==> config.mk <==
export PLATFORM = ihp-sg13g2
export DESIGN_NAME = uart_rx_flat
export DESIGN_NICKNAME = d
export VERILOG_FILES = /design/src/rtl/uart_rx_if.sv /design/src/rtl/uart_rx.sv /design/src/flat_wrapper.sv
export SDC_FILE = /design/constraint.sdc
export NUM_CORES = 1
export LEC_CHECK = 0
export BUFFER_PORTS_ARGS = -buffer_cell sg13g2_buf_2
export CAP_MARGIN = 25
export CORE_MARGIN = 18
export CORE_UTILIZATION = 60
export CTS_CLUSTER_SIZE = 6
export DETAILED_ROUTE_END_ITERATION = 8
export PLACE_DENSITY = 0.87
export SLEW_MARGIN = 20
export SYNTH_ARGS = -nofsm -noshare
export SYNTH_HDL_FRONTEND = slang
export SYNTH_SLANG_ARGS = --single-unit
==> constraint.sdc <==
create_clock -name clk -period 3.4 [get_ports clk]
set_input_delay 0.34 -clock clk [delete_from_list [all_inputs] [get_ports clk]]
set_output_delay 0.34 -clock clk [all_outputs]
set_load 0.01 [all_outputs]
==> src/rtl/uart_rx_if.sv <==
// ---------------------------------------------------------------------------
// uart_rx_if -- signal bundle between a UART receiver and its environment.
//
// Signals
//   tick         one-clk pulse at BAUD*OVERSAMPLING_RATE (from the baud generator)
//   rx           asynchronous serial line, idle high
//   rx_data      last good word received, LSB = first bit on the line
//   rx_valid     one-clk pulse when rx_data is updated by a good frame
//   frame_error  one-clk pulse when the stop bit samples low
//   busy         high while a frame is being received
//   parity_error one-clk pulse on an even-parity mismatch (UART_RX_PARITY_EN only)
//
// Modports
//   master  environment side: drives tick/rx, observes the receiver outputs
//   slave   receiver side:    observes tick/rx, drives the outputs
//
// Build option: define UART_RX_PARITY_EN to add the parity_error signal.
// ---------------------------------------------------------------------------
interface uart_rx_if #(
  parameter int DATA_BITS = 8
);
  logic                 tick;
  logic                 rx;
  logic [DATA_BITS-1:0] rx_data;
  logic                 rx_valid;
  logic                 frame_error;
  logic                 busy;
`ifdef UART_RX_PARITY_EN
  logic                 parity_error;

  modport master (
    output tick,
    output rx,
    input  rx_data,
    input  rx_valid,
    input  frame_error,
    input  busy,
    input  parity_error
  );

  modport slave (
    input  tick,
    input  rx,
    output rx_data,
    output rx_valid,
    output frame_error,
    output busy,
    output parity_error
  );
`else
  modport master (
    output tick,
    output rx,
    input  rx_data,
    input  rx_valid,
    input  frame_error,
    input  busy
  );

  modport slave (
    input  tick,
    input  rx,
    output rx_data,
    output rx_valid,
    output frame_error,
    output busy
  );
`endif
endinterface

==> src/rtl/uart_rx.sv <==
// ---------------------------------------------------------------------------
// uart_rx -- oversampling UART receiver.
//
// Receives start + DATA_BITS data bits (LSB first) [+ even parity] + stop.
// The start bit is verified at its mid-point; every later bit is sampled one
// full bit period after the previous sample, i.e. also at its mid-point.
//
// Parameters
//   DATA_BITS          data bits per frame, 5..8
//   OVERSAMPLING_RATE  ticks per bit period, power of two, >= 8
//
// Ports
//   clk   system clock
//   rst   asynchronous active-low reset
//   bus   uart_rx_if.slave: tick, rx in; rx_data, rx_valid, frame_error,
//         busy (and parity_error) out -- all outputs are registered
//
// Build option: define UART_RX_PARITY_EN to add a PARITY state between DATA
// and STOP and the parity_error output.
// ---------------------------------------------------------------------------
module uart_rx #(
  parameter int DATA_BITS         = 8,
  parameter int OVERSAMPLING_RATE = 16
) (
  input  logic     clk,
  input  logic     rst,
  uart_rx_if.slave bus
);

  localparam int CW = $clog2(OVERSAMPLING_RATE);

  localparam logic [CW-1:0] CNT_ZERO = CW'(0);
  localparam logic [CW-1:0] CNT_ONE  = CW'(1);
  localparam logic [CW-1:0] CNT_MID  = CW'(OVERSAMPLING_RATE / 2 - 1);
  localparam logic [CW-1:0] CNT_END  = CW'(OVERSAMPLING_RATE - 1);
  localparam logic [2:0]    LAST_IDX = 3'(DATA_BITS - 1);

  localparam logic [2:0] ST_IDLE   = 3'd0;
  localparam logic [2:0] ST_START  = 3'd1;
  localparam logic [2:0] ST_DATA   = 3'd2;
  localparam logic [2:0] ST_STOP   = 3'd3;
`ifdef UART_RX_PARITY_EN
  localparam logic [2:0] ST_PARITY = 3'd4;
`endif

  // synchronizer
  logic                 rx_meta_r;
  logic                 rx_s_r;

  // frame state
  logic [2:0]           state_r;
  logic [2:0]           state_s;
  logic [CW-1:0]        cnt_r;
  logic [CW-1:0]        cnt_s;
  logic [2:0]           idx_r;
  logic [2:0]           idx_s;
  logic [DATA_BITS-1:0] shift_r;
  logic [DATA_BITS-1:0] shift_s;
  logic                 armed_r;
  logic                 armed_s;

  // outputs
  logic [DATA_BITS-1:0] rx_data_r;
  logic [DATA_BITS-1:0] rx_data_s;
  logic                 rx_valid_r;
  logic                 valid_s;
  logic                 frame_error_r;
  logic                 ferr_s;
  logic                 busy_r;

`ifdef UART_RX_PARITY_EN
  logic                 par_bad_r;
  logic                 par_bad_s;
  logic                 parity_error_r;
  logic                 perr_s;
`endif

  logic                 mid_hit_s;
  logic                 end_hit_s;

  // Even parity: the XOR of data bits and parity bit must be zero.
  function automatic logic parity_bad(input logic [DATA_BITS-1:0] data,
                                      input logic                 pbit);
    parity_bad = (^data) ^ pbit;
  endfunction

  // Sample-point strobes: the tick on which the counter sits at a sample value.
  assign mid_hit_s = bus.tick && (cnt_r == CNT_MID);
  assign end_hit_s = bus.tick && (cnt_r == CNT_END);

  // Two-flop synchronizer for the asynchronous serial line (idle high).
  always_ff @(posedge clk or negedge rst) begin
    if (!rst) begin
      rx_meta_r <= 1'b1;
      rx_s_r    <= 1'b1;
    end else begin
      rx_meta_r <= bus.rx;
      rx_s_r    <= rx_meta_r;
    end
  end

  // Next-state, datapath and output-decision logic.
  always_comb begin
    state_s   = state_r;
    idx_s     = idx_r;
    shift_s   = shift_r;
    armed_s   = 1'b0;            // arming only survives while in IDLE
    rx_data_s = rx_data_r;
    valid_s   = 1'b0;
    ferr_s    = 1'b0;
`ifdef UART_RX_PARITY_EN
    par_bad_s = par_bad_r;
    perr_s    = 1'b0;
`endif
    case (state_r)
      ST_IDLE: begin
        // A falling edge only counts once the line has been seen high in IDLE,
        // so a line held low (break, or a failed stop bit) cannot retrigger.
        if (armed_r && !rx_s_r) begin
          state_s = ST_START;
        end else begin
          armed_s = armed_r | rx_s_r;
        end
      end

      ST_START: begin
        if (mid_hit_s) begin
          if (rx_s_r) begin
            state_s = ST_IDLE;     // glitch / false start
          end else begin
            state_s = ST_DATA;
            idx_s   = 3'd0;
          end
        end else begin
          state_s = ST_START;
        end
      end

      ST_DATA: begin
        if (end_hit_s) begin
          shift_s = {rx_s_r, shift_r[DATA_BITS-1:1]};
          if (idx_r == LAST_IDX) begin
`ifdef UART_RX_PARITY_EN
            state_s = ST_PARITY;
`else
            state_s = ST_STOP;
`endif
            idx_s   = 3'd0;
          end else begin
            idx_s   = idx_r + 3'd1;
          end
        end else begin
          shift_s = shift_r;
        end
      end

`ifdef UART_RX_PARITY_EN
      ST_PARITY: begin
        if (end_hit_s) begin
          par_bad_s = parity_bad(shift_r, rx_s_r);
          state_s   = ST_STOP;
        end else begin
          par_bad_s = par_bad_r;
        end
      end
`endif

      ST_STOP: begin
        // Leaving at the stop-bit mid-point leaves half a bit to re-arm,
        // so a back-to-back start edge is still caught.
        if (end_hit_s) begin
          state_s = ST_IDLE;
          if (rx_s_r) begin
            rx_data_s = shift_r;
            valid_s   = 1'b1;
          end else begin
            ferr_s    = 1'b1;
          end
`ifdef UART_RX_PARITY_EN
          perr_s = par_bad_r;
`endif
        end else begin
          state_s = ST_STOP;
        end
      end

      default: begin
        state_s = ST_IDLE;
      end
    endcase
  end

  // Tick counter: advances on tick, restarts on every state change so each
  // state measures its sample point from its own entry.
  always_comb begin
    if (state_s != state_r) begin
      cnt_s = CNT_ZERO;
    end else if (bus.tick) begin
      cnt_s = cnt_r + CNT_ONE;      // wraps naturally across DATA bits
    end else begin
      cnt_s = cnt_r;
    end
  end

  // State and output registers.
  always_ff @(posedge clk or negedge rst) begin
    if (!rst) begin
      state_r        <= ST_IDLE;
      cnt_r          <= CNT_ZERO;
      idx_r          <= 3'd0;
      shift_r        <= {DATA_BITS{1'b0}};
      armed_r        <= 1'b0;
      rx_data_r      <= {DATA_BITS{1'b0}};
      rx_valid_r     <= 1'b0;
      frame_error_r  <= 1'b0;
      busy_r         <= 1'b0;
`ifdef UART_RX_PARITY_EN
      par_bad_r      <= 1'b0;
      parity_error_r <= 1'b0;
`endif
    end else begin
      state_r        <= state_s;
      cnt_r          <= cnt_s;
      idx_r          <= idx_s;
      shift_r        <= shift_s;
      armed_r        <= armed_s;
      rx_data_r      <= rx_data_s;
      rx_valid_r     <= valid_s;
      frame_error_r  <= ferr_s;
      busy_r         <= (state_s != ST_IDLE);   // tracks state_r exactly
`ifdef UART_RX_PARITY_EN
      par_bad_r      <= par_bad_s;
      parity_error_r <= perr_s;
`endif
    end
  end

  assign bus.rx_data      = rx_data_r;
  assign bus.rx_valid     = rx_valid_r;
  assign bus.frame_error  = frame_error_r;
  assign bus.busy         = busy_r;
`ifdef UART_RX_PARITY_EN
  assign bus.parity_error = parity_error_r;
`endif

endmodule

==> src/flat_wrapper.sv <==
// flat-port wrapper written by rule: the top's interface ports become plain ports
module uart_rx_flat 
#(
  parameter int DATA_BITS         = 8,
  parameter int OVERSAMPLING_RATE = 16
)
  (clk, rst, bus_tick, bus_rx, bus_rx_data, bus_rx_valid, bus_frame_error, bus_busy);
  uart_rx_if #(.DATA_BITS(DATA_BITS)) bus_i ();
  input  logic clk;
  input  logic rst;
  input wire logic [$bits(bus_i.tick)-1:0] bus_tick;
  input wire logic [$bits(bus_i.rx)-1:0] bus_rx;
  output wire logic [$bits(bus_i.rx_data)-1:0] bus_rx_data;
  output wire logic [$bits(bus_i.rx_valid)-1:0] bus_rx_valid;
  output wire logic [$bits(bus_i.frame_error)-1:0] bus_frame_error;
  output wire logic [$bits(bus_i.busy)-1:0] bus_busy;
  assign bus_i.tick = bus_tick;
  assign bus_i.rx = bus_rx;
  assign bus_rx_data = bus_i.rx_data;
  assign bus_rx_valid = bus_i.rx_valid;
  assign bus_frame_error = bus_i.frame_error;
  assign bus_busy = bus_i.busy;
  uart_rx #(.DATA_BITS(DATA_BITS), .OVERSAMPLING_RATE(OVERSAMPLING_RATE)) u_core (.clk(clk), .rst(rst), .bus(bus_i));
endmodule
### After elaboration in Yosys (flattened, before gate mapping)

Index checks and enable logic that the tools add are counted.

| storage, ports and cells | value |
|---|---|
| input bits | 4 |
| output and inout port bits | 11 |
| register bits | 32 |

| cells by class | value |
|---|---|
| reductions and logical operators | 11 |
| add/subtract/negate cells | 2 |
| eq/ne operators | 10 |
| bitwise gates (word level) | 1 |
| mux-type cells | 22 |

Operators by type and width:

| cell | count |
|---|---|
| 2-to-1 mux 3 bit | 7 |
| one-hot mux 3 bit (4 select lines) | 1 |
| 2-to-1 mux 1 bit | 8 |
| 2-to-1 mux 4 bit | 2 |
| equality test 3 x 2 -> 1 bit, second input constant | 2 |
| 2-to-1 mux 2 bit | 3 |
| one-hot mux 3 bit (2 select lines) | 1 |
| adder 4 x 1 -> 4 bit, second input constant | 1 |
| equality test 4 x 3 -> 1 bit, second input constant | 1 |
| equality test 4 bit, second input constant | 1 |
| inequality test 2 x 1 -> 1 bit, second input constant | 2 |
| AND reduction 4 bit | 1 |
| nonzero test 2 bit | 2 |
| adder 3 x 1 -> 3 bit, second input constant | 1 |
| equality test 3 x 1 -> 1 bit, second input constant | 1 |
| equality test 3 bit, second input constant | 1 |
| logical AND 1 bit | 3 |
| logical NOT 3 bit | 1 |
| inequality test 3 bit | 1 |
| AND reduction 3 bit | 1 |
| nonzero test 3 bit | 1 |
| inequality test 2 bit, second input constant | 1 |
| AND reduction 2 bit | 1 |
| logical NOT 1 bit | 1 |
| OR 1 bit | 1 |

### Logic depth before layout (Yosys ltp)

Gate-level depths: netlist of run 1.

| depth | value |
|---|---|
| depth after elaboration | 6 |
| depth in mapped cells | 6 |
| gate-level depth less buffers | 4 |

### Least setup slack after synthesis of run 1

No wires, ideal clock.

| timing | value |
|---|---|
| path type | input to register |
| start | input port bus_tick |
| end | register u_core.rx_data_r[0], in the netlist u_core.bus.rx_data[0] |
| stages | 6 |
| slack | 2.206 ns |
| path buffers | 2 |
| arrival time | 1.072 ns |
| cells stage by stage | and4_1 -> buf_8 -> nand4_1 -> nor2_2 -> buf_8 -> mux2_1 |

| between the ends | value |
|---|---|
| cells in the longest elaborated chain, start to end | 2 |

RTL lines:

| item | RTL line | source |
|---|---|---|
| start, declared | flat_wrapper.sv:11 | `input wire logic [$bits(bus_i.tick)-1:0] bus_tick;` |
| logical AND 1 bit | uart_rx.sv:89 | `assign end_hit_s = bus.tick && (cnt_r == CNT_END);` |
| AND reduction 3 bit (no source line) | -- |  |
| end signal, assigned | uart_rx.sv:213 | `rx_data_r <= {DATA_BITS{1'b0}};` |
| end signal, assigned | uart_rx.sv:227 | `rx_data_r <= rx_data_s;` |
| end, declared | uart_rx.sv:63 | `logic [DATA_BITS-1:0] rx_data_r;` |

Every way passes these cells.
A chain may end at the register's enable or synchronous reset.

### Worst setup path after layout of run 1

| timing | value |
|---|---|
| start | register u_core.cnt_r[0] |
| end | register u_core.rx_data_r[2], in the netlist u_core.bus.rx_data[2] |

| between the ends | value |
|---|---|
| cells in the longest elaborated chain, start to end | 3 |

RTL lines:

| item | RTL line | source |
|---|---|---|
| start, declared | uart_rx.sv:53 | `logic [CW-1:0] cnt_r;` |
| start signal, assigned | uart_rx.sv:223 | `cnt_r <= cnt_s;` |
| equality test 4 bit | uart_rx.sv:89 |  |
| logical AND 1 bit | uart_rx.sv:89 |  |
| AND reduction 3 bit (no source line) | -- |  |

Every way passes these cells.

==> flow_metrics.tcl, run 1 <==
set metrics [dict create \
    grt_pass1_wl_mm 5.22 \
    slew_headroom_pct 90.4 \
    io_buffers 14 \
    drv_cap 0 \
    first_pass_iters 4 \
    antenna_cells 0 \
    syn_to_final_growth_pct 7.71 \
    fp.coreArea_mm2 0.00380 \
    synthTopCellsByCount "dfrbpq_1, mux2_1, nor2_1" \
    holdWs_ps 199 \
    max_clock_freq_mhz 705 \
    worstPathArrival_ps 1530 \
    antenna_found_initial 0 \
    clk-insertion-delay-late_ps 230 \
    vias 854 \
    syn_nets 111 \
    hpwl_mm 2.47 \
    final_cell_area_mm2 0.00259 \
    period_share_pct 41.7 \
    cts_resized 0 \
    critPathKind "register to register" \
    layout_min_cycle_time_ps 1420 \
    r2r-start "u_core.cnt_r[0]" \
    grt_max_degree 9 \
    fillCellCount 175 \
    start_util_pct 63.1 \
    synth_ff_type "dfrbpq_1" \
    cts.sinks 31 \
    cts-root-buf "buf_2" \
    htree_levels 3 \
    power_leakage_nw 90.2 \
    start_kind "register" \
    cts_tree "done" \
    die_area_mm2 0.00985 \
    setup.worst_path.end_class "register" \
    drv_slew 0 \
    postSynthAreaPerCell_um2 22.4 \
    n_tap_cell 0 \
    path_max_fanout 8 \
    ant_nets 0 \
    synth.area.top_cells "dfrbpq_1, mux2_1, nor2_1" \
    r2r_cells 5 \
    gp_congestion 0.457 \
    wl_per_cell_um 24.2 \
    setup_viol 0 \
    tns_ps 0 \
    hp-start "u_core.rx_meta_r" \
    cts_buffer_depth 2 \
    boundaryPins 15 \
    via_per_inst 6.37 \
    synth_cells 107 \
    finalClockSkew_ps 4.14 \
    rows 16 \
    post-cts-setup-buffer-count 0 \
    synth_seq_area_share_pct 63.3 \
    die_h_um 99.3 \
    cts_buffers 9 \
    syn-cell-area_mm2 0.00240 \
    hold_buffers 0 \
    synth_cell_types 23 \
    grt_pass1_vias 878 \
    nNetsFinal 139 \
    drive_gt1_share_pct 17.9 \
    hold_path.class "register to register" \
    synth_top_area_share_pct 63.3 \
    grt_util_metal4_pct 0 \
    worst_pin_slew_ps 240 \
    drc 0 \
    grt_overflow 0 \
    cp-startpoint "u_core.cnt_r[0]" \
    synth-seq-cells 31 \
    drt_iter0_drc 43 \
    clkTransAtPathRegs_ps 50 \
    yosys_warnings 1 \
    ir_worst_vdd_v 0.00142 \
    yosysMostFrequentCell "dfrbpq_1" \
    place_area_mm2 0.00250 \
    cp_data_required_time_ps 3510 \
    yosysTopAreaCell "dfrbpq_1" \
    use_metal3_pct 7.52 \
    status "finished, final reports clean" \
    die_w_um 99.3 \
    whs_path_depth 0 \
    grt_usage_pct 5.13 \
    power_density_mw_per_mm2 328 \
    drv_fanout 0 \
    rsz0062_at_grt "no" \
    gr-usage-metal2_pct 13.8 \
    wirelength_mm 3.24 \
    hold_viol_final 0 \
    busiest_layer "Metal2" \
]
## path summary, 6_finish.rpt
path                       slack, ps                    end
hold reg to reg                  200          u_core.rx_s_r
hold / removal                   200          u_core.rx_s_r
min in group asynchronous        290       u_core.rx_meta_r
max in group asynchronous       2590      u_core.shift_r[0]
setup reg to reg                1980  u_core.bus.rx_data[2]
setup / recovery                1980  u_core.bus.rx_data[2]
## routing by layer
| metal | wire length, um | up-vias | share of wire, % |
|---|---|---|---|
| Metal2 | 1800 | 396 | 55 |
| Metal4 | 44 | 0 | 1.4 |
| Metal5 | 0 | - | 0 |
| Metal1 | - | 444 | - |
| Metal3 | 1400 | 14 | 43 |
## sequential cells by signal, summed over array words and instances, names as in the netlist, 2 cells and up
register            count
u_core.bus.rx_data      8
u_core.cnt_r            4
u_core.idx_r            3
u_core.shift_r          8
u_core.state_r          2
## critical path: stages (launching register included)
cell,delay [ps]
dfrbpq_1,230
and4_1,270
nand4_1,230
nor2_2,200
buf_1,180
mux2_1,180
## final cells by class
type,instances,area (um^2),share of cell area (%)
sequential,31,1520,58.7
multi-input combinational,66,767,29.7
timing repair buffer,22,185,7.16
clock buffer,9,81.6,3.16
inverter,5,27.2,1.05
clock inverter,1,5.44,0.211
## per-stage QoR
step	setup slack [ps]	std cells	util (%)	total power [mW]
floorplan	2210	107	-	0.705
global placement	1900	124	65.7	0.718
detailed placement	1830	124	65.7	0.729
CTS	2000	134	68.0	0.851
global route	1880	134	68.0	0.883
finish	1980	134	68.0	0.849
## kinds of logic after synthesis
kind of cell	count (synthesis)	share of synthesized area (%)
buffers and inverters	10	4.76
AND/OR/NAND/NOR	33	12.2
flip-flops	31	63.3
AO/OA/AOI/OAI	13	5.21
multiplexers	16	12.1
XOR/XNOR	4	2.42
## layout by cell type (no fill, tap or decap), drive strengths merged, types with 2 or more instances in the layout
cell type / count
dfrbpq: 31
buf: 31
mux2: 16
nor2: 13
inv: 6
o21ai: 5
and2: 4
a21oi: 4
a22oi: 4
nand4: 3
xor2: 3
nor3: 3
nand2b: 3
nand2: 2
## report_power, final
| part | switching (mW) | internal (mW) |
|---|---|---|
| clock | 0.0727 | 0.0525 |
| sequential | 0.0406 | 0.570 |
| combinational | 0.0588 | 0.0535 |
Power figures use the tool's default switching activity.
==> run 2: changes to the inputs <==
--- a/config.mk
+++ b/config.mk
@@ -5,13 +5,14 @@
 export SDC_FILE = /design/constraint.sdc
 export NUM_CORES = 1
 export LEC_CHECK = 0
+export ABC_AREA = 1
 export BUFFER_PORTS_ARGS = -buffer_cell sg13g2_buf_2
 export CAP_MARGIN = 25
 export CORE_MARGIN = 18
-export CORE_UTILIZATION = 60
+export CORE_UTILIZATION = 50
 export CTS_CLUSTER_SIZE = 6
 export DETAILED_ROUTE_END_ITERATION = 8
-export PLACE_DENSITY = 0.87
+export PLACE_DENSITY = 0.77
 export SLEW_MARGIN = 20
 export SYNTH_ARGS = -nofsm -noshare
 export SYNTH_HDL_FRONTEND = slang
==> constraint.sdc (replaced) <==
create_clock -name clk -period 1.3 [get_ports clk]
set_input_delay 0.13 -clock clk [delete_from_list [all_inputs] [get_ports clk]]
set_output_delay 0.13 -clock clk [all_outputs]
set_load 0.01 [all_outputs]
==> flow_metrics.tcl, run 2 <==
set metrics [dict create \
    setup_viol 0 \
    cp_cell_sequence "nand3_1 > nor2_1 > nand3_1 > nand3_1 > nand2_1 > a21oi_1" \
    critPathMostFrequentCell "nand3_1" \
    fp.coreArea_mm2 0.00438 \
    die_h_um 105 \
    postSynthAreaPerCell_um2 17.5 \
    drv_slew 0 \
    hold_viol_final 0 \
    htree_levels 3 \
    multiInputGateArea_um2 717 \
    critical_path_buf_inv_count 0 \
    syn_nets 139 \
    power_density_mw_per_mm2 968 \
    layout_min_cycle_time_ps 1090 \
    clkTransAtPathRegs_ps 50 \
    synth-seq-cells 31 \
    r2r_setup_slack_ps 210 \
    dp.cells 156 \
    wirelength_mm 3.20 \
    final_cell_area_mm2 0.00264 \
    grt_pass1_vias 986 \
    worstPathArrival_ps 1190 \
    stdcell_count 167 \
    hold_buffers 1 \
    antenna_cells 0 \
    setup.worst_path.end_class "register" \
    worstReg2RegEnd "u_core.cnt_r[0]" \
    clockPowerShare_pct 13.1 \
    ir_worst_vdd_v 0.00615 \
    boundaryPins 15 \
    io_buffers 14 \
    drive_gt1_share_pct 18.0 \
    yosys_warnings 1 \
    power_leakage_nw 122 \
    slew_headroom_pct 90.1 \
    synth.area.top_cells "dfrbpq_1, nand2_1, o21ai_1" \
    worst_pin_slew_ps 248 \
    synth_top_area_share_pct 64.3 \
    ff_latch_area_mm2 0.00152 \
    max_clock_freq_mhz 917 \
    layout_common_cells "dfrbpq_1, buf_2, nand2_1, inv_1, o21ai_1" \
    switchingPower_mw 0.573 \
    antenna_found_initial 0 \
    period_share_pct 83.9 \
    nNetsFinal 172 \
    first_pass_iters 4 \
    cts_tree "done" \
    p_int_mw 1.98 \
    tns_ps 0 \
    cts_buffer_depth 2 \
    pwr-share-seq_pct 69.6 \
    syn-cell-area_mm2 0.00236 \
    vias 967 \
    yosysTopAreaCell "dfrbpq_1" \
    critical_path.max_stage_delay_ps 230 \
    hold_path.class "input port to async pin" \
    critPathKind "register to register" \
    cts_resized 0 \
    gr-usage-metal2_pct 11.8 \
    cp_top_family "simple AND/OR/NAND/NOR gates" \
    cts_buffers 9 \
    grt_overflow 0 \
    via_per_inst 5.79 \
    grt_max_degree 9 \
    p_sw_share_pct 22.4 \
    r2r_cells 6 \
    r2r-start "u_core.cnt_r[0]" \
    finalClockSkew_ps 8.41 \
    cts-root-buf "buf_2" \
    cp-startpoint "u_core.cnt_r[0]" \
    grt_util_metal4_pct 0 \
    hpwl_mm 2.41 \
    status "finished, final reports clean" \
    synth_ff_type "dfrbpq_1" \
    syn_to_final_growth_pct 11.8 \
    gp_congestion 0.456 \
    drv_cap 0 \
    die_area_mm2 0.0110 \
    use_metal3_pct 7.41 \
    synthTopCellsByCount "dfrbpq_1, nand2_1, inv_1" \
    critPathSlowestCell "dfrbpq_1" \
    yosysMostFrequentCell "dfrbpq_1" \
    fillCellCount 233 \
    n_tap_cell 0 \
    place_area_mm2 0.00254 \
    grt_usage_pct 4.66 \
    cts.sinks 31 \
    wl_per_cell_um 19.2 \
    die_w_um 105 \
    synth_cells 135 \
    mostFrequentLayoutCell "dfrbpq_1" \
    start_util_pct 53.9 \
    drc 0 \
    post-cts-setup-buffer-count 0 \
    path_max_fanout 4 \
    start_kind "register" \
    grt_pass1_wl_mm 5.44 \
    clk-insertion-delay-late_ps 230 \
    ant_nets 0 \
    synth_seq_area_share_pct 64.3 \
    cp_data_required_time_ps 1400 \
    rows 17 \
    combPwrFrac_pct 17.4 \
    rsz0062_at_grt "no" \
    drv_fanout 0 \
    drt_iter0_drc 51 \
    busiest_layer "Metal2" \
    synth_cell_types 17 \
]
-- run 2: layout make-up --
cell class	instances	area share [%]
inverters	20	4.12
repair buffers	24	7.97
clock inverters	1	0.206
flip-flops and latches	31	57.5
clock buffers	9	3.09
multi-input cells	82	27.1
-- run 2: cells by family after synthesis --
| kind of cell | Yosys count | synth area share [%] |
|---|---|---|
| and+or+nand+nor | 52 | 18.0 |
| DFF | 31 | 64.3 |
| xor gates and xnor gates | 2 | 1.23 |
| buffers and inverters | 22 | 5.38 |
| AOI/OAI and AO/OA | 27 | 10.4 |
| muxes | 1 | 0.768 |
-- run 2: worst max path at each step --
stage / to / slack (ps) / cells after the start
6_report: u_core.cnt_r[0] / 210 / 6
5_1_grt: u_core.cnt_r[1] / 90 / 6
4_1_cts: u_core.cnt_r[1] / 210 / 6
3_3_place_gp: u_core.bus.rx_data[3] / 270 / 7
2_1_floorplan: u_core.idx_r[2] / 370 / 7
3_5_place_dp: u_core.cnt_r[1] / 230 / 6
-- run 2: through the flow --
step	power (mW)	hold slack, ps	utilization (%)	setup slack [ps]
floorplan	2.10	181	-	373
global placement	2.21	185	58.0	273
detailed placement	2.23	184	58.0	227
CTS	2.57	113	60.3	207
global route	2.70	104	60.3	91.2
finish	2.56	126	60.3	209
-- run 2: power groups by stage --
stage | combinational, mW | sequential [mW] | clock (mW)
after floorplan | 0.324 | 1.78 | 0
after detailed placement | 0.431 | 1.80 | 0
final | 0.444 | 1.78 | 0.334
after CTS | 0.445 | 1.78 | 0.347
after global placement | 0.418 | 1.79 | 0
after global routing | 0.512 | 1.80 | 0.383
-- run 2: layer usage --
| metal | routed length, um | part of all wire, % |
|---|---|---|
| Metal5 | 0 | 0 |
| Metal4 | 78 | 2.4 |
| Metal3 | 1450 | 45 |
| Metal2 | 1680 | 52 |
